This run uses the ASAP7 PDK with modified .lib files. The gates' delay, capacitance and power values were changed, so the results differ from those of the original ASAP7. The other PDK files (.lef, .gds, wire RC) are unchanged.

<file path="src/rtl/ram_stream_pkg.sv">
`default_nettype none
// ============================================================================
//  Module  : ram_stream_pkg
//  Purpose : Shared types and constants for the RAM stream reader: the
//            controller state enumeration, the output-buffer depth and a
//            helper that performs the optional transfer bounds check.
//  Ports   : none (package)
//  Revision: 1.0 - initial release
// ============================================================================
package ram_stream_pkg;

   // Output buffer depth. Two entries are enough to cover the one-cycle RAM
   // read latency while sustaining one word per cycle.
   localparam int unsigned BUF_DEPTH = 2;
   localparam int unsigned BUF_PTR_W = (BUF_DEPTH > 1) ? $clog2(BUF_DEPTH) : 1;
   localparam int unsigned BUF_LVL_W = $clog2(BUF_DEPTH + 1);

   typedef enum logic [1:0] {
      ST_IDLE  = 2'd0,
      ST_READ  = 2'd1,
      ST_DRAIN = 2'd2,
      ST_DONE  = 2'd3
   } state_t;

   // True when [base, base+count) does not fit inside a RAM of `length` words.
   // The second term is only evaluated meaningfully when base < length, which
   // the first term guarantees, so the subtraction cannot underflow.
   function automatic logic out_of_bounds(input logic [31:0] base,
                                          input logic [31:0] count,
                                          input logic [31:0] length);
      return (base >= length) || (count > (length - base));
   endfunction

endpackage
`default_nettype wire

</file>
<file path="src/rtl/stream_skid_fifo.sv">
`default_nettype none
// ============================================================================
//  Module  : stream_skid_fifo
//  Purpose : Small synchronous FIFO (BUF_DEPTH entries) that holds words read
//            from the RAM until the stream consumer accepts them. Push and pop
//            may occur in the same cycle, including when full.
//  Ports   : clk, reset        - clock, synchronous active-high reset
//            push, push_data   - write a word (ignored when full and no pop)
//            pop               - remove the head word (ignored when empty)
//            pop_data          - head word, stable until popped
//            full, empty, level- occupancy status
//  Revision: 1.0 - initial release
// ============================================================================
module stream_skid_fifo
   import ram_stream_pkg::*;
#(
   parameter int WIDTH = 32
)
(
   input  logic                 clk,
   input  logic                 reset,
   input  logic                 push,
   input  logic [WIDTH-1:0]     push_data,
   input  logic                 pop,
   output logic [WIDTH-1:0]     pop_data,
   output logic                 full,
   output logic                 empty,
   output logic [BUF_LVL_W-1:0] level
);

   localparam logic [BUF_PTR_W-1:0] c_last_ptr = BUF_PTR_W'(BUF_DEPTH - 1);
   localparam logic [BUF_LVL_W-1:0] c_full_lvl = BUF_LVL_W'(BUF_DEPTH);

   logic [WIDTH-1:0]     mem_q [BUF_DEPTH];
   logic [BUF_PTR_W-1:0] wr_ptr_q, wr_ptr_d;
   logic [BUF_PTR_W-1:0] rd_ptr_q, rd_ptr_d;
   logic [BUF_LVL_W-1:0] level_q, level_d;
   logic                 do_push;
   logic                 do_pop;

   assign empty    = (level_q == '0);
   assign full     = (level_q == c_full_lvl);
   assign level    = level_q;
   assign pop_data = mem_q[rd_ptr_q];

   assign do_pop  = pop && !empty;
   // A push into a full FIFO is legal only when the head leaves this cycle.
   assign do_push = push && (!full || do_pop);

   always_comb begin
      wr_ptr_d = wr_ptr_q;
      rd_ptr_d = rd_ptr_q;
      level_d  = level_q;
      if (do_push) begin
         wr_ptr_d = (wr_ptr_q == c_last_ptr) ? '0 : wr_ptr_q + BUF_PTR_W'(1);
      end
      if (do_pop) begin
         rd_ptr_d = (rd_ptr_q == c_last_ptr) ? '0 : rd_ptr_q + BUF_PTR_W'(1);
      end
      if (do_push && !do_pop) begin
         level_d = level_q + BUF_LVL_W'(1);
      end else if (do_pop && !do_push) begin
         level_d = level_q - BUF_LVL_W'(1);
      end
   end

   always_ff @(posedge clk) begin
      if (reset) begin
         wr_ptr_q <= '0;
         rd_ptr_q <= '0;
         level_q  <= '0;
      end else begin
         wr_ptr_q <= wr_ptr_d;
         rd_ptr_q <= rd_ptr_d;
         level_q  <= level_d;
      end
   end

   // Storage needs no reset: occupancy tracking decides what is valid.
   always_ff @(posedge clk) begin
      if (do_push) begin
         mem_q[wr_ptr_q] <= push_data;
      end
   end

endmodule
`default_nettype wire

</file>
<file path="src/rtl/ram_stream_reader.sv">
`default_nettype none
// ============================================================================
//  Module  : ram_stream_reader
//  Purpose : Reads `count` consecutive words starting at `base` from a RAM
//            with one-cycle read latency and presents them, in ascending
//            address order, on a valid/ready stream. Sustains one word per
//            cycle when the consumer is always ready.
//  Ports   : clk, reset                 - clock, synchronous active-high reset
//            start, base, count         - transfer request (taken in IDLE)
//            busy, done, err            - status (done/err pulse at end)
//            ram_we, ram_oe, ram_address, ram_din, ram_dout, ram_length
//                                       - RAM port (read-only use)
//            out_valid, out_ready, out_data - output stream
//  Config  : RAM_STREAM_READER_BOUNDS_EN - when defined, requests that fall
//            outside [0, ram_length) are rejected with done=1, err=1 and no
//            RAM reads. When undefined, err is always 0 and addresses wrap
//            modulo 2^32.
//  Revision: 1.0 - initial release
// ============================================================================
module ram_stream_reader
   import ram_stream_pkg::*;
#(
   parameter int WIDTH = 32,
   parameter int DEPTH = 10
)
(
   input  logic             clk,
   input  logic             reset,
   input  logic             start,
   input  logic [31:0]      base,
   input  logic [31:0]      count,
   output logic             busy,
   output logic             done,
   output logic             err,
   output logic             ram_we,
   output logic             ram_oe,
   output logic [31:0]      ram_address,
   output logic [WIDTH-1:0] ram_din,
   input  logic [WIDTH-1:0] ram_dout,
   input  logic [31:0]      ram_length,
   output logic             out_valid,
   input  logic             out_ready,
   output logic [WIDTH-1:0] out_data
);

   localparam logic [BUF_LVL_W:0] c_buf_depth = (BUF_LVL_W + 1)'(BUF_DEPTH);

   state_t               state_q, state_d;
   logic [31:0]          addr_q, addr_d;        // next address to issue
   logic [31:0]          remaining_q, remaining_d; // reads still to issue
   logic                 inflight_q, inflight_d;   // read issued last cycle
   logic                 busy_q, busy_d;
   logic                 done_q, done_d;
   logic                 err_q, err_d;

   logic                 reject;
   logic                 issue;
   logic [31:0]          issue_addr;
   logic                 fifo_pop;
   logic                 fifo_full;
   logic                 fifo_empty;
   logic [BUF_LVL_W-1:0] fifo_level;
   logic [BUF_LVL_W:0]   pending;
   logic                 room;
   logic                 unused_cfg;

   // The RAM is only ever read.
   assign ram_we  = 1'b0;
   assign ram_din = '0;

`ifdef RAM_STREAM_READER_BOUNDS_EN
   assign reject = out_of_bounds(base, count, ram_length);
`else
   assign reject = 1'b0;
`endif

   // ram_length only matters for the bounds check; DEPTH documents the
   // attached RAM's address decode, which is where out-of-range addresses alias.
   assign unused_cfg = ^{ram_length, 32'(DEPTH)};

   assign fifo_pop = out_valid && out_ready;

   // Words committed to the buffer after this cycle: stored + landing - leaving.
   // A new read is allowed only if its word will still have a slot when it
   // lands, which keeps the buffer from ever overflowing.
   assign pending = {1'b0, fifo_level}
                  + {{BUF_LVL_W{1'b0}}, inflight_q}
                  - {{BUF_LVL_W{1'b0}}, fifo_pop};
   assign room    = (pending < c_buf_depth);

   // The first read is issued in the start cycle itself so that the first
   // word reaches the stream two cycles after start.
   always_comb begin
      issue      = 1'b0;
      issue_addr = addr_q;
      if (!reset) begin
         unique case (state_q)
            ST_IDLE: begin
               if (start && (count != 32'd0) && !reject) begin
                  issue      = 1'b1;
                  issue_addr = base;
               end
            end
            ST_READ: begin
               issue = (remaining_q != 32'd0) && room;
            end
            default: begin
               issue = 1'b0;
            end
         endcase
      end
   end

   assign ram_oe      = issue;
   assign ram_address = issue ? issue_addr : 32'd0;

   always_comb begin
      state_d     = state_q;
      addr_d      = addr_q;
      remaining_d = remaining_q;
      inflight_d  = issue;
      unique case (state_q)
         ST_IDLE: begin
            if (start) begin
               if ((count == 32'd0) || reject) begin
                  state_d = ST_DONE;
               end else begin
                  state_d     = ST_READ;
                  addr_d      = base + 32'd1;
                  remaining_d = count - 32'd1;
               end
            end
         end
         ST_READ: begin
            if (issue) begin
               addr_d      = addr_q + 32'd1;
               remaining_d = remaining_q - 32'd1;
            end
            if ((remaining_q == 32'd0) || (issue && (remaining_q == 32'd1))) begin
               state_d = ST_DRAIN;
            end
         end
         ST_DRAIN: begin
            if (fifo_empty && !inflight_q) begin
               state_d = ST_DONE;
            end
         end
         ST_DONE: begin
            state_d = ST_IDLE;
         end
         default: begin
            state_d = ST_IDLE;
         end
      endcase
      busy_d = (state_d == ST_READ) || (state_d == ST_DRAIN);
      done_d = (state_d == ST_DONE);
      // Only a rejected request goes straight from IDLE to DONE with an error.
      err_d  = (state_q == ST_IDLE) && start && reject;
   end

   always_ff @(posedge clk) begin
      if (reset) begin
         state_q     <= ST_IDLE;
         addr_q      <= 32'd0;
         remaining_q <= 32'd0;
         inflight_q  <= 1'b0;
         busy_q      <= 1'b0;
         done_q      <= 1'b0;
         err_q       <= 1'b0;
      end else begin
         state_q     <= state_d;
         addr_q      <= addr_d;
         remaining_q <= remaining_d;
         inflight_q  <= inflight_d;
         busy_q      <= busy_d;
         done_q      <= done_d;
         err_q       <= err_d;
      end
   end

   assign busy = busy_q;
   assign done = done_q;
   assign err  = err_q;

   // Read data is captured exactly one cycle after its read was issued.
   stream_skid_fifo #(
      .WIDTH (WIDTH)
   ) u_buf (
      .clk       (clk),
      .reset     (reset),
      .push      (inflight_q),
      .push_data (ram_dout),
      .pop       (fifo_pop),
      .pop_data  (out_data),
      .full      (fifo_full),
      .empty     (fifo_empty),
      .level     (fifo_level)
   );

   assign out_valid = !fifo_empty;

   // Full is implied by the issue throttle; it is kept on the buffer for reuse.
   logic unused_full;
   assign unused_full = fifo_full | unused_cfg;

endmodule
`default_nettype wire

</file>
<file path="config.mk">
export PLATFORM = asap7
export DESIGN_NAME = ram_stream_reader
export DESIGN_NICKNAME = d
export VERILOG_FILES = /design/src/rtl/ram_stream_pkg.sv /design/src/rtl/stream_skid_fifo.sv /design/src/rtl/ram_stream_reader.sv
export SDC_FILE = /design/constraint.sdc
export NUM_CORES = 1
export LEC_CHECK = 0
export BC_NLDM_LIB_FILES = /design/modified/asap7sc7p5t_AO_RVT_FF_nldm_211120.lib /design/modified/asap7sc7p5t_INVBUF_RVT_FF_nldm_220122.lib /design/modified/asap7sc7p5t_OA_RVT_FF_nldm_211120.lib /design/modified/asap7sc7p5t_SIMPLE_RVT_FF_nldm_211120.lib /design/modified/asap7sc7p5t_SEQ_RVT_FF_nldm_220123.lib
export BUFFER_PORTS_ARGS = -buffer_cell BUFx3_ASAP7_75t_R
export CAP_MARGIN = 20
export CORE_ASPECT_RATIO = 0.6
export CORE_MARGIN = 1
export CORE_UTILIZATION = 55
export CORNER = BC
export DETAILED_ROUTE_END_ITERATION = 7
export GPL_TIMING_DRIVEN = 1
export PLACE_DENSITY = 0.81
export SLEW_MARGIN = 20
export SYNTH_ARGS = -nofsm -noshare
export SYNTH_HDL_FRONTEND = slang
export SYNTH_SLANG_ARGS = --single-unit
</file>
<file path="constraint.sdc">
# times in ps, capacitances in fF
create_clock -name clk -period 415 [get_ports clk]
set_input_delay 83 -clock clk [delete_from_list [all_inputs] [get_ports clk]]
set_output_delay 83 -clock clk [all_outputs]
set_load 1 [all_outputs]
</file>
<file path="asap7_excerpts/config.mk">
# From asap7/config.mk (excerpt)
# A value set with ?= is a default, which the design's own settings replace.
export DONT_USE_CELLS          = *x1p*_ASAP7* *xp*_ASAP7*
export DONT_USE_CELLS          += SDF* ICG*
export PLACE_DENSITY ?= 0.60
export MIN_ROUTING_LAYER       ?= M2
export MIN_CLK_ROUTING_LAYER   ?= M4
export MAX_ROUTING_LAYER       ?= M7
</file>
<file path="asap7_excerpts/tech.lef">
# From asap7/lef/asap7_tech_1x_201209.lef (excerpt)
LAYER M2
  TYPE ROUTING ;
  DIRECTION HORIZONTAL ;
  WIDTH 0.018 ;
  PITCH 0.045 0.036 ;
END M2
LAYER M3
  TYPE ROUTING ;
  DIRECTION VERTICAL ;
  PITCH 0.036 ;
  WIDTH 0.018 ;
END M3
LAYER M4
  TYPE ROUTING ;
  DIRECTION HORIZONTAL ;
  PITCH 0.048 ;
  WIDTH 0.024 ;
END M4
LAYER M5
  TYPE ROUTING ;
  DIRECTION VERTICAL ;
  PITCH 0.048 ;
  WIDTH 0.024 ;
END M5
LAYER M6
  TYPE ROUTING ;
  DIRECTION HORIZONTAL ;
  PITCH 0.064 ;
  WIDTH 0.032 ;
END M6
LAYER M7
  TYPE ROUTING ;
  DIRECTION VERTICAL ;
  PITCH 0.064 ;
  WIDTH 0.032 ;
  TYPE ROUTING ;
  DIRECTION VERTICAL ;
END M7
# From asap7/lef/asap7sc7p5t_28_R_1x_220121a.lef (excerpt)
SITE asap7sc7p5t
  CLASS CORE ;
  SIZE 0.054 BY 0.270 ;
END asap7sc7p5t
</file>
<file path="asap7_excerpts/setRC.tcl">
# From asap7/setRC.tcl (excerpt)
# Resistance in kohm and capacitance in fF, per um of wire. Final timing uses extracted values instead.
set_layer_rc -layer M2 -resistance 4.62311E-02 -capacitance 1.84542E-01
set_layer_rc -layer M3 -resistance 3.63251E-02 -capacitance 1.53955E-01
set_layer_rc -layer M4 -resistance 2.03083E-02 -capacitance 1.89434E-01
set_layer_rc -layer M5 -resistance 1.93005E-02 -capacitance 1.71593E-01
set_layer_rc -layer M6 -resistance 1.18619E-02 -capacitance 1.76146E-01
set_layer_rc -layer M7 -resistance 1.25311E-02 -capacitance 1.47030E-01
set_wire_rc -signal -resistance 3.23151E-02 -capacitance 1.73323E-01
set_wire_rc -clock -resistance 5.13971E-02 -capacitance 1.44549E-01
</file>
<file path="asap7_excerpts/modified/cells.lib">
/* Modified .lib (not the original ASAP7 values) */
/* Excerpt of the modified library that the flow read. It holds, for a selection of cell families,
   the type with the most total area after synthesis. Some cells of the worst setup path after
   layout are included. Some of that path's arcs have their delay table, with only the index points
   near the path's slews and loads. Where several tables fit an arc's edges, the slowest sets its
   delay; tables that set no delay on this path are left out. Further tables are examples, with
   their first few index points only. Units and nominal conditions, the same in each file, are given
   once. Other cells, attributes and tables are omitted. */
/* /design/modified/asap7sc7p5t_AO_RVT_FF_nldm_211120.lib (modified) */
library (asap7sc7p5t_AO_RVT_FF_nldm_211120) {
  delay_model : table_lookup;
  capacitive_load_unit (1,ff);
  leakage_power_unit : "1pW";
  time_unit : "1ps";
  voltage_unit : "1V";
  nom_voltage : 0.77;
  lu_table_template (delay_template_7x7_x1) {
    variable_1 : input_net_transition;
    variable_2 : total_output_net_capacitance;
  }
  power_lut_template (power_template_7x7_x1) {
    variable_1 : input_transition_time;
    variable_2 : total_output_net_capacitance;
  }
  cell (AO21x1_ASAP7_75t_R) {
    area : 0.08748;
    leakage_power () {
      value : 68.0725;
    }
    pin (Y) {
      direction : output;
      function : "(A1 * A2) + (B)";
      max_capacitance : 46.08;
      internal_power () {
        related_pin : "B";
        when : "(!A1 * !A2)";
        rise_power (power_template_7x7_x1) {
          index_1 ("5, 10");
          index_2 ("0.72, 1.44, 2.88");
          values ( \
            "0.133282, 0.139553, 0.14499", \
            "0.126883, 0.132042, 0.13767" \
          );
        }
      }
    }
    pin (A1) {
      direction : input;
      capacitance : 0.545607;
    }
    pin (A2) {
      direction : input;
      capacitance : 0.558072;
    }
    pin (B) {
      direction : input;
      capacitance : 0.558327;
    }
  }
  cell (AO32x1_ASAP7_75t_R) {
    area : 0.11664;
    pin (Y) {
      direction : output;
      function : "(A1 * A2 * A3) + (B1 * B2)";
      max_capacitance : 46.08;
      timing () {
        related_pin : "B1";
        timing_sense : positive_unate;
        timing_type : combinational;
        when : "(A1 * A2 * !A3 * B2)";
        cell_fall (delay_template_7x7_x1) {
          index_1 ("20, 40");
          index_2 ("0.72, 1.44");
          values ( \
            "29.5463, 32.473", \
            "36.28, 39.204" \
          );
        }
      }
    }
    pin (A1) {
      direction : input;
      capacitance : 0.489221;
    }
    pin (A2) {
      direction : input;
      capacitance : 0.413369;
    }
    pin (A3) {
      direction : input;
      capacitance : 0.455354;
    }
    pin (B1) {
      direction : input;
      capacitance : 0.4276;
    }
    pin (B2) {
      direction : input;
      capacitance : 0.389918;
    }
  }
}
/* /design/modified/asap7sc7p5t_INVBUF_RVT_FF_nldm_220122.lib (modified) */
library (asap7sc7p5t_INVBUF_RVT_FF_nldm_211120) {
  lu_table_template (delay_template_7x7_x1) {
    variable_1 : input_net_transition;
    variable_2 : total_output_net_capacitance;
  }
  cell (BUFx2_ASAP7_75t_R) {
    area : 0.0729;
    leakage_power () {
      value : 91.3275;
    }
    pin (Y) {
      direction : output;
      function : "A";
      max_capacitance : 92.16;
    }
    pin (A) {
      direction : input;
      capacitance : 0.467404;
    }
  }
  cell (BUFx6f_ASAP7_75t_R) {
    area : 0.1458;
    pin (Y) {
      direction : output;
      function : "A";
      max_capacitance : 184.32;
      timing () {
        related_pin : "A";
        timing_sense : positive_unate;
        timing_type : combinational;
        cell_rise (delay_template_7x7_x1) {
          index_1 ("10, 20, 40");
          index_2 ("5.76, 11.52");
          values ( \
            "17.4788, 21.0023", \
            "20.5701, 24.1089", \
            "24.8307, 28.4581" \
          );
        }
      }
    }
    pin (A) {
      direction : input;
      capacitance : 1.07986;
    }
  }
  cell (INVx1_ASAP7_75t_R) {
    area : 0.04374;
    leakage_power () {
      value : 36.5301;
    }
    pin (Y) {
      direction : output;
      function : "!A";
      max_capacitance : 46.08;
      timing () {
        related_pin : "A";
        timing_sense : negative_unate;
        timing_type : combinational;
        cell_rise (delay_template_7x7_x1) {
          index_1 ("5, 10, 20");
          index_2 ("0.72, 1.44, 2.88");
          values ( \
            "3.86104, 5.32916, 8.20395", \
            "4.9598, 6.57931, 9.44115", \
            "6.51475, 8.66595, 12.0557" \
          );
        }
      }
    }
    pin (A) {
      direction : input;
      capacitance : 0.69739;
    }
  }
}
/* /design/modified/asap7sc7p5t_OA_RVT_FF_nldm_211120.lib (modified) */
library (asap7sc7p5t_OA_RVT_FF_nldm_211120) {
  lu_table_template (delay_template_7x7_x1) {
    variable_1 : input_net_transition;
    variable_2 : total_output_net_capacitance;
  }
  cell (OA21x2_ASAP7_75t_R) {
    area : 0.10206;
    leakage_power () {
      value : 110.105;
    }
    pin (Y) {
      direction : output;
      function : "(A1 * B) + (A2 * B)";
      max_capacitance : 92.16;
      timing () {
        related_pin : "A1";
        timing_sense : positive_unate;
        timing_type : combinational;
        cell_rise (delay_template_7x7_x1) {
          index_1 ("5, 10, 20");
          index_2 ("1.44, 2.88, 5.76");
          values ( \
            "12.1507, 14.1166, 17.4842", \
            "13.286, 15.2525, 18.6174", \
            "15.4628, 17.409, 20.7671" \
          );
        }
      }
    }
    pin (A1) {
      direction : input;
      capacitance : 0.562705;
    }
    pin (A2) {
      direction : input;
      capacitance : 0.590126;
    }
    pin (B) {
      direction : input;
      capacitance : 0.579052;
    }
  }
}
/* /design/modified/asap7sc7p5t_SIMPLE_RVT_FF_nldm_211120.lib (modified) */
library (asap7sc7p5t_SIMPLE_RVT_FF_nldm_250407) {
  lu_table_template (delay_template_7x7) {
    variable_1 : input_net_transition;
    variable_2 : total_output_net_capacitance;
  }
  power_lut_template (power_template_7x7) {
    variable_1 : input_transition_time;
    variable_2 : total_output_net_capacitance;
  }
  cell (AND3x1_ASAP7_75t_R) {
    area : 0.08748;
    cell_leakage_power : 85.7615;
    leakage_power () {
      value : 85.7615;
    }
    pin (Y) {
      direction : output;
      function : "(A * B * C)";
      max_capacitance : 46.08;
    }
    pin (A) {
      direction : input;
      capacitance : 0.561857;
    }
    pin (B) {
      direction : input;
      capacitance : 0.526704;
    }
    pin (C) {
      direction : input;
      capacitance : 0.555059;
    }
  }
  cell (AND3x4_ASAP7_75t_R) {
    area : 0.20412;
    pin (Y) {
      direction : output;
      function : "(A * B * C)";
      max_capacitance : 184.32;
      timing () {
        related_pin : "A";
        timing_sense : positive_unate;
        timing_type : combinational;
        cell_rise (delay_template_7x7) {
          index_1 ("10, 20, 40");
          index_2 ("2.88, 5.76");
          values ( \
            "28.5893, 32.7504", \
            "32.4919, 36.636", \
            "38.1361, 42.3685" \
          );
        }
      }
    }
    pin (A) {
      direction : input;
      capacitance : 0.933324;
    }
    pin (B) {
      direction : input;
      capacitance : 0.895011;
    }
    pin (C) {
      direction : input;
      capacitance : 0.925523;
    }
  }
  cell (NAND2x1_ASAP7_75t_R) {
    area : 0.08748;
    cell_leakage_power : 54.0369;
    leakage_power () {
      value : 54.0369;
    }
    pin (Y) {
      direction : output;
      function : "(!A) + (!B)";
      max_capacitance : 46.08;
      timing () {
        related_pin : "A";
        timing_sense : negative_unate;
        timing_type : combinational;
        cell_rise (delay_template_7x7) {
          index_1 ("5, 10, 20");
          index_2 ("0.72, 1.44");
          values ( \
            "9.61613, 12.0989", \
            "11.6485, 14.1462", \
            "15.2449, 18.2167" \
          );
        }
      }
    }
    pin (A) {
      direction : input;
      capacitance : 1.04661;
    }
    pin (B) {
      direction : input;
      capacitance : 1.04813;
    }
  }
  cell (NOR2x1_ASAP7_75t_R) {
    area : 0.08748;
    cell_leakage_power : 58.7173;
    leakage_power () {
      value : 58.7173;
    }
    pin (Y) {
      direction : output;
      function : "(!A * !B)";
      max_capacitance : 46.08;
      internal_power () {
        related_pin : "B";
        rise_power (power_template_7x7) {
          index_1 ("5, 10");
          index_2 ("0.72, 1.44, 2.88");
          values ( \
            "0.611916, 0.626057, 0.637431", \
            "0.596193, 0.607921, 0.623376" \
          );
        }
      }
    }
    pin (A) {
      direction : input;
      capacitance : 1.00228;
    }
    pin (B) {
      direction : input;
      capacitance : 1.01585;
    }
  }
  cell (NOR2x2_ASAP7_75t_R) {
    area : 0.1458;
    pin (Y) {
      direction : output;
      function : "(!A * !B)";
      max_capacitance : 92.16;
      timing () {
        related_pin : "A";
        timing_sense : negative_unate;
        timing_type : combinational;
        cell_fall (delay_template_7x7) {
          index_1 ("5, 10, 20");
          index_2 ("1.44, 2.88, 5.76");
          values ( \
            "7.00197, 8.81943, 12.3165", \
            "8.53113, 10.3671, 13.8846", \
            "10.8228, 13.1502, 17.0568" \
          );
        }
      }
    }
    pin (A) {
      direction : input;
      capacitance : 1.93965;
    }
    pin (B) {
      direction : input;
      capacitance : 2.04845;
    }
  }
  cell (OR3x1_ASAP7_75t_R) {
    area : 0.08748;
    cell_leakage_power : 52.4208;
    leakage_power () {
      value : 52.4208;
    }
    pin (Y) {
      direction : output;
      function : "(A) + (B) + (C)";
      max_capacitance : 46.08;
      timing () {
        related_pin : "A";
        timing_sense : positive_unate;
        timing_type : combinational;
        cell_rise (delay_template_7x7) {
          index_1 ("5, 10, 20");
          index_2 ("0.72, 1.44");
          values ( \
            "9.48625, 11.4628", \
            "10.8226, 12.8016", \
            "12.6479, 14.6555" \
          );
        }
      }
    }
    pin (A) {
      direction : input;
      capacitance : 0.47066;
    }
    pin (B) {
      direction : input;
      capacitance : 0.441495;
    }
    pin (C) {
      direction : input;
      capacitance : 0.465313;
    }
  }
  cell (TIELOx1_ASAP7_75t_R) {
    area : 0.04374;
    cell_leakage_power : 0.930182;
    leakage_power () {
      value : 0.930182;
    }
    pin (L) {
      direction : output;
      function : "0";
    }
  }
  cell (XOR2x2_ASAP7_75t_R) {
    area : 0.16038;
    cell_leakage_power : 178.224;
    leakage_power () {
      value : 178.224;
    }
    pin (Y) {
      direction : output;
      function : "(A * !B) + (!A * B)";
      max_capacitance : 92.16;
      timing () {
        related_pin : "A";
        timing_sense : non_unate;
        timing_type : combinational;
        cell_rise (delay_template_7x7) {
          index_1 ("5, 10");
          index_2 ("1.44, 2.88, 5.76");
          values ( \
            "25.3486, 28.1855, 33.0148", \
            "26.9587, 29.8002, 34.6286" \
          );
        }
      }
    }
    pin (A) {
      direction : input;
      capacitance : 0.766786;
    }
    pin (B) {
      direction : input;
      capacitance : 0.83294;
    }
  }
}
/* /design/modified/asap7sc7p5t_SEQ_RVT_FF_nldm_220123.lib (modified) */
library (asap7sc7p5t_SEQ_RVT_FF_nldm_220123) {
  lu_table_template (delay_template_7x7) {
    variable_1 : input_net_transition;
    variable_2 : total_output_net_capacitance;
  }
  power_lut_template (passive_power_template_7x1) {
    variable_1 : input_transition_time;
  }
  cell (DFFHQNx1_ASAP7_75t_R) {
    area : 0.2916;
    leakage_power () {
      value : 158.233;
    }
    pin (QN) {
      direction : output;
      function : "IQN";
      max_capacitance : 46.08;
      timing () {
        related_pin : "CLK";
        timing_sense : non_unate;
        timing_type : rising_edge;
        cell_rise (delay_template_7x7) {
          index_1 ("10, 20");
          index_2 ("0.72, 1.44, 2.88");
          values ( \
            "30.0286, 32.8264, 37.4614", \
            "32.2079, 35.0412, 39.6701" \
          );
        }
      }
    }
    pin (CLK) {
      direction : input;
      capacitance : 0.480249;
      internal_power () {
        when : "(!D * !QN)";
        fall_power (passive_power_template_7x1) {
          index_1 ("5, 10");
          values ( \
            "0.569352, 0.564756" \
          );
        }
      }
    }
    pin (D) {
      direction : input;
      capacitance : 0.571642;
    }
    ff (IQN,IQNN) {
      clocked_on : "CLK";
      next_state : "!D";
    }
  }
}
</file>
(results with the modified .lib)
# Use of the excerpt's cells after synthesis
[synth_cell_usage]
columns = ["cell_type", "n", "area_um2"]
rows = [
  ["DFFHQNx1", 138, 40.241],
  ["AO21x1", 142, 12.422],
  ["NOR2x1", 92, 8.048],
  ["BUFx2", 106, 7.727],
  ["NAND2x1", 81, 7.086],
  ["OA21x2", 69, 7.042],
  ["AND3x1", 58, 5.074],
  ["AO32x1", 43, 5.016],
  ["INVx1", 97, 4.243],
  ["OR3x1", 44, 3.849],
  ["XOR2x2", 17, 2.726],
  ["BUFx6f", 6, 0.875],
  ["AND3x4", 2, 0.408],
  ["NOR2x2", 1, 0.146],
  ["TIELOx1", 1, 0.044],
  ["other types (32)", 265, 32.368],
  ["total", 1162, 137.314],
]

# Worst setup path after layout, arc by arc
# With extracted wires. A load is pins plus wire; the timer also models wire resistance, so a delay can differ from the table's value at that load.
[layout_launch]
kind = "register to output"
launch_clk_at_ps = 71.6
[layout_path_arcs]
columns = ["cell_type", "arc", "edges", "wire_delay_in_ps", "in_slew_ps", "output_load_fF", "arc_delay_ps", "out_arrival_ps"]
rows = [
  ["DFFHQNx1", "CLK to QN", "rise to rise", 0.0, 13.6, 2.80, 37.9, 109.5],
  ["AND4x2", "A to Y", "rise to rise", 0.2, 21.9, 2.92, 44.2, 153.9],
  ["AND5x2", "A to Y", "rise to rise", 0.6, 23.6, 2.99, 40.8, 195.3],
  ["AND3x4", "A to Y", "rise to rise", 0.8, 23.8, 4.13, 35.1, 231.2],
  ["BUFx6f", "A to Y", "rise to rise", 0.9, 18.3, 6.89, 20.3, 252.4],
  ["NOR2x2", "A to Y", "rise to fall", 1.1, 13.7, 5.54, 14.4, 267.9],
  ["AO32x1", "B1 to Y", "fall to fall", 1.2, 31.7, 1.34, 35.9, 305.0],
  ["BUFx3", "A to Y", "fall to fall", 0.3, 15.2, 1.28, 18.4, 323.6],
]
[layout_path_end]
arrival_time_ps = 323.8
required_time_ps = 332.0
slack_ps = 8.2

(results with the modified .lib)
==> flow_metrics.py <==
metrics = {
    "worst_hold_path": {
        "min_from": "ram_dout[18]",
        "hold_path.class": "in -> reg",
        "hold_end": "u_buf.mem_q[1][18]$_DFFE_PP_",
        "hold-path-cell-count": 2,
    },
    "routing": {
        "dr_wl_m4_microns": 461,
        "wl_m2_microns": 1240,
        "wl_per_cell_microns": 2.24,
        "wl_microns": 3150,
        "vias_per_cell": 7.94,
        "drtPass1Iterations": 4,
        "wl_m3_microns": 1310,
        "vias": 11146,
        "drtAntennaViolNets": 0,
        "first_iter_violations": 345,
        "drc_errors": 0,
    },
    "sta": {
        "fin_ws_ps": 8.21,
        "rsz0062_at_grt": "true",
        "fmax_mhz": 2460,
        "relSlewSlack_pct": 50.6,
        "setup_tns_ps": 0,
        "finClkSkew_ps": 4.97,
        "finalSetupViolCount": 0,
        "final_hold_viol_count": 0,
        "worst_slew_pin_slew_ps": 158,
        "min_period_ps": 407,
        "slew_viol_final": 0,
        "fin_crit_sh_pct": 98.0,
    },
    "clock_tree": {
        "postCtsHoldBufs": 0,
        "cts_htree_levels": 4,
        "cts_tree": "built",
        "clockBufferDepth": 2,
        "clock_sinks": 138,
        "cts-root-buf": "BUFx4",
        "cts_buffers": 17,
        "path_clk_slew_ps": 15,
        "insertion_delay_ps": 74,
    },
    "synthesis": {
        "synthAdderAreaFrac_pct": 0,
        "synth-compound-area-share_pct": 29.6,
        "avgSynthCellArea_sq_um": 0.118,
        "netlist_area_sq_um": 137,
        "synth.yosys.seq_area_share_pct": 29.3,
        "ys_seq_elements": 138,
        "yosys_warnings": 1,
        "synth_xor_xnor_area_share_pct": 3.86,
        "yosysUniqueCellTypes": 47,
        "synth_comb_area_leader": "compound AO/OA/AOI/OAI gates",
        "synthCells": 1162,
        "yosys.area_share.simple_pct": 26.4,
    },
    "pwr": {
        "power_switching_share_pct": 32.1,
        "pwr-share-seq_pct": 34.7,
        "pwr-share-clk_pct": 27.8,
        "p_per_area_nw_per_um2": 11500,
        "power_switching_mw": 0.573,
        "ir_drop_uv": 4800,
        "pwr-share-comb_pct": 37.4,
        "leakagePower_nw": 99.8,
        "finalPower_mw": 1.78,
        "p_int_mw": 1.21,
    },
    "worst_setup_path": {
        "startpoint_type": "flip-flop",
        "r2r-start": "remaining_q[3]$_SDFFE_PP0P_",
        "worstPathRequired_ps": 332,
        "timing.rr.end": "remaining_q[22]$_SDFFE_PP0P_",
        "r2r_cells": 10,
        "critical_path.max_fanout": 6,
        "path_class": "reg -> out",
        "crit_path_end_kind": "output pin",
        "cp.arrival_ps": 324,
        "reg2reg_slack_ps": 51,
    },
    "floorplanning": {
        "fp.dieW_microns": 22.4,
        "fp.dieArea_sq_um": 319,
        "num_rows": 45,
        "boundaryPins": 234,
        "core_area_sq_um": 247,
        "fp.dieH_microns": 14.2,
        "start_util_pct": 55.5,
    },
    "final_layout": {
        "areaGrowthSynthToFinish_pct": 13.2,
        "n_fill_cell": 1334,
        "diodes": 0,
        "finalNetCount": 1432,
        "drive_gt1_share_pct": 34.4,
        "final_util_pct": 62.9,
    },
    "run_status": {
        "outcome": "complete, no violations",
    },
    "global_routing": {
        "grt_start_max_net_pins": 78,
        "grt_pass1_vias": 9871,
        "grt_remaining_overflow": 0,
        "grt_pass1_wl_microns": 4840,
        "grt_usage_pct": 11.8,
    },
    "run": {
        "cap_violations": 0,
    },
    "placement": {
        "dpl_worst_slack_ps": 29.4,
        "port_buffers": 167,
        "routabilityCongestion": 0.576,
        "dpl.hpwl_microns": 2170,
    },
}
==> cell usage after synthesis (all sizes together) <==
| master | number | area share, % |
|---|---|---|
| AND2 | 30 | 2.0 |
| AND3 | 60 | 4.0 |
| AND4 | 31 | 2.3 |
| AND5 | 5 | 0.68 |
| AO21 | 142 | 9.0 |
| AO211 | 1 | 0.17 |
| AO22 | 2 | 0.19 |
| AO221 | 10 | 1.1 |
| AO32 | 43 | 3.7 |
| AO33 | 1 | 0.11 |
| AOI21 | 20 | 1.7 |
| AOI211 | 12 | 1.5 |
| AOI22 | 3 | 0.32 |
| AOI221 | 2 | 0.30 |
| BUF | 126 | 7.6 |
| DFFHQN | 138 | 29 |
| INV | 99 | 3.2 |
| NAND2 | 81 | 5.2 |
| NAND3 | 8 | 0.93 |
| NOR2 | 93 | 6.0 |
| NOR3 | 1 | 0.12 |
| OA21 | 69 | 5.1 |
| OA211 | 33 | 2.8 |
| OA22 | 3 | 0.32 |
| OA222 | 2 | 0.25 |
| OA31 | 2 | 0.32 |
| OAI21 | 27 | 2.3 |
| OAI22 | 4 | 0.42 |
| OR2 | 21 | 1.3 |
| OR3 | 44 | 2.8 |
| OR4 | 12 | 0.89 |
| OR5 | 3 | 0.25 |
| TIELO | 1 | 0.032 |
| XNOR2 | 15 | 1.8 |
| XOR2 | 18 | 2.1 |
==> routing by layer <==
metal,global-route usage (%),up-vias,share of wire (%)
M4,4.33,151,15
M6,0,0,0
M5,3.29,0,4.3
M1,-,4295,-
M3,20.1,948,42
M7,0,-,0
M2,30.1,5752,39
==> placed cells by master, fill, tap and decap left out, types with 16 or more instances in the layout <==
master	n
AO32x1	43
OR3x1	44
AO21x1	142
AND3x1	56
XOR2x2	17
NAND2x1	80
NOR2x1	93
TIELOx1	34
AND2x2	29
OA21x2	69
OA211x2	33
INVx1	97
BUFx10	16
DFFHQNx1	134
AOI21x1	20
OR2x2	21
AND4x1	30
OAI21x1	27
BUFx3	195
==> logic make-up after synthesis <==
group,count (synthesis)
xor gates and xnor gates,33
DFF,138
AOI/OAI and AO/OA,376
buffers and inverters,225
other,1
and+or+nand+nor,389
==> timing repair <==
item | in CTS | in global routing
cloned | 5 | 0
pin swaps | 8 | 13
setup buffers | 14 | 10
gates resized for setup | 10 | 0
setup endpoints to repair | 33 | 21
==> critical path, stage by stage, from the launching register on <==
cell and delay (ps):
DFFHQNx1 38, AND4x2 44, AND5x2 41, AND3x4 35, BUFx6f 20, NOR2x2 14
AO32x1 36, BUFx3 18
==> per-stage QoR <==
step	cell area, sq um	hold slack [ps]	instances
floorplan	139	36.3	1195
global placement	148	37.5	1343
detailed placement	148	38.0	1343
CTS	155	26.2	1394
global route	155	22.7	1403
finish	155	28.8	1403
==> worst max-delay path by stage <==
stage                                startpoint                      endpoint  slack [ps]  cells past startpoint
floorplan                              count[2]               ram_address[10]          40                      9
global placement                       count[2]  remaining_q[15]$_SDFFE_PP0P_          30                     10
detailed placement                     count[2]  remaining_q[22]$_SDFFE_PP0P_          29                      9
CTS                 remaining_q[8]$_SDFFE_PP0P_               ram_address[31]         0.3                      7
global route        remaining_q[3]$_SDFFE_PP0P_                ram_address[0]          -3                      7
finish              remaining_q[3]$_SDFFE_PP0P_               ram_address[31]           8                      7
==> area by class of cell <==
class                           instances  area [sq um]  area share (%)
Inverter                               99          4.39            2.82
Sequential cell                       138          40.3            25.9
Clock inverter                         13          1.09           0.703
Clock buffer                           19          3.57            2.30
Multi-Input combinational cell        803          83.2            53.5
Tie cell                               34          1.49           0.957
Tap cell                               90          2.62            1.69
Timing Repair Buffer                  207          18.8            12.1
==> power groups by stage <==
stage	clock [mW]	combinational [mW]	sequential (mW)
after floorplan	0	0.515	0.624
after global placement	0	0.636	0.633
after detailed placement	0	0.642	0.634
after CTS	0.499	0.660	0.620
after global routing	0.517	0.697	0.625
final	0.496	0.668	0.619
==> registers in the layout, indices dropped and copies added, names as in the netlist, named ones only <==
name,count
busy,1
u_buf.mem_q,64
u_buf.level,2
addr_q,32
u_buf.wr_ptr_q,1
done,1
state_q,2
remaining_q,32
u_buf.rd_ptr_q,1
inflight_q,1
Power figures use the tool's default switching activity.
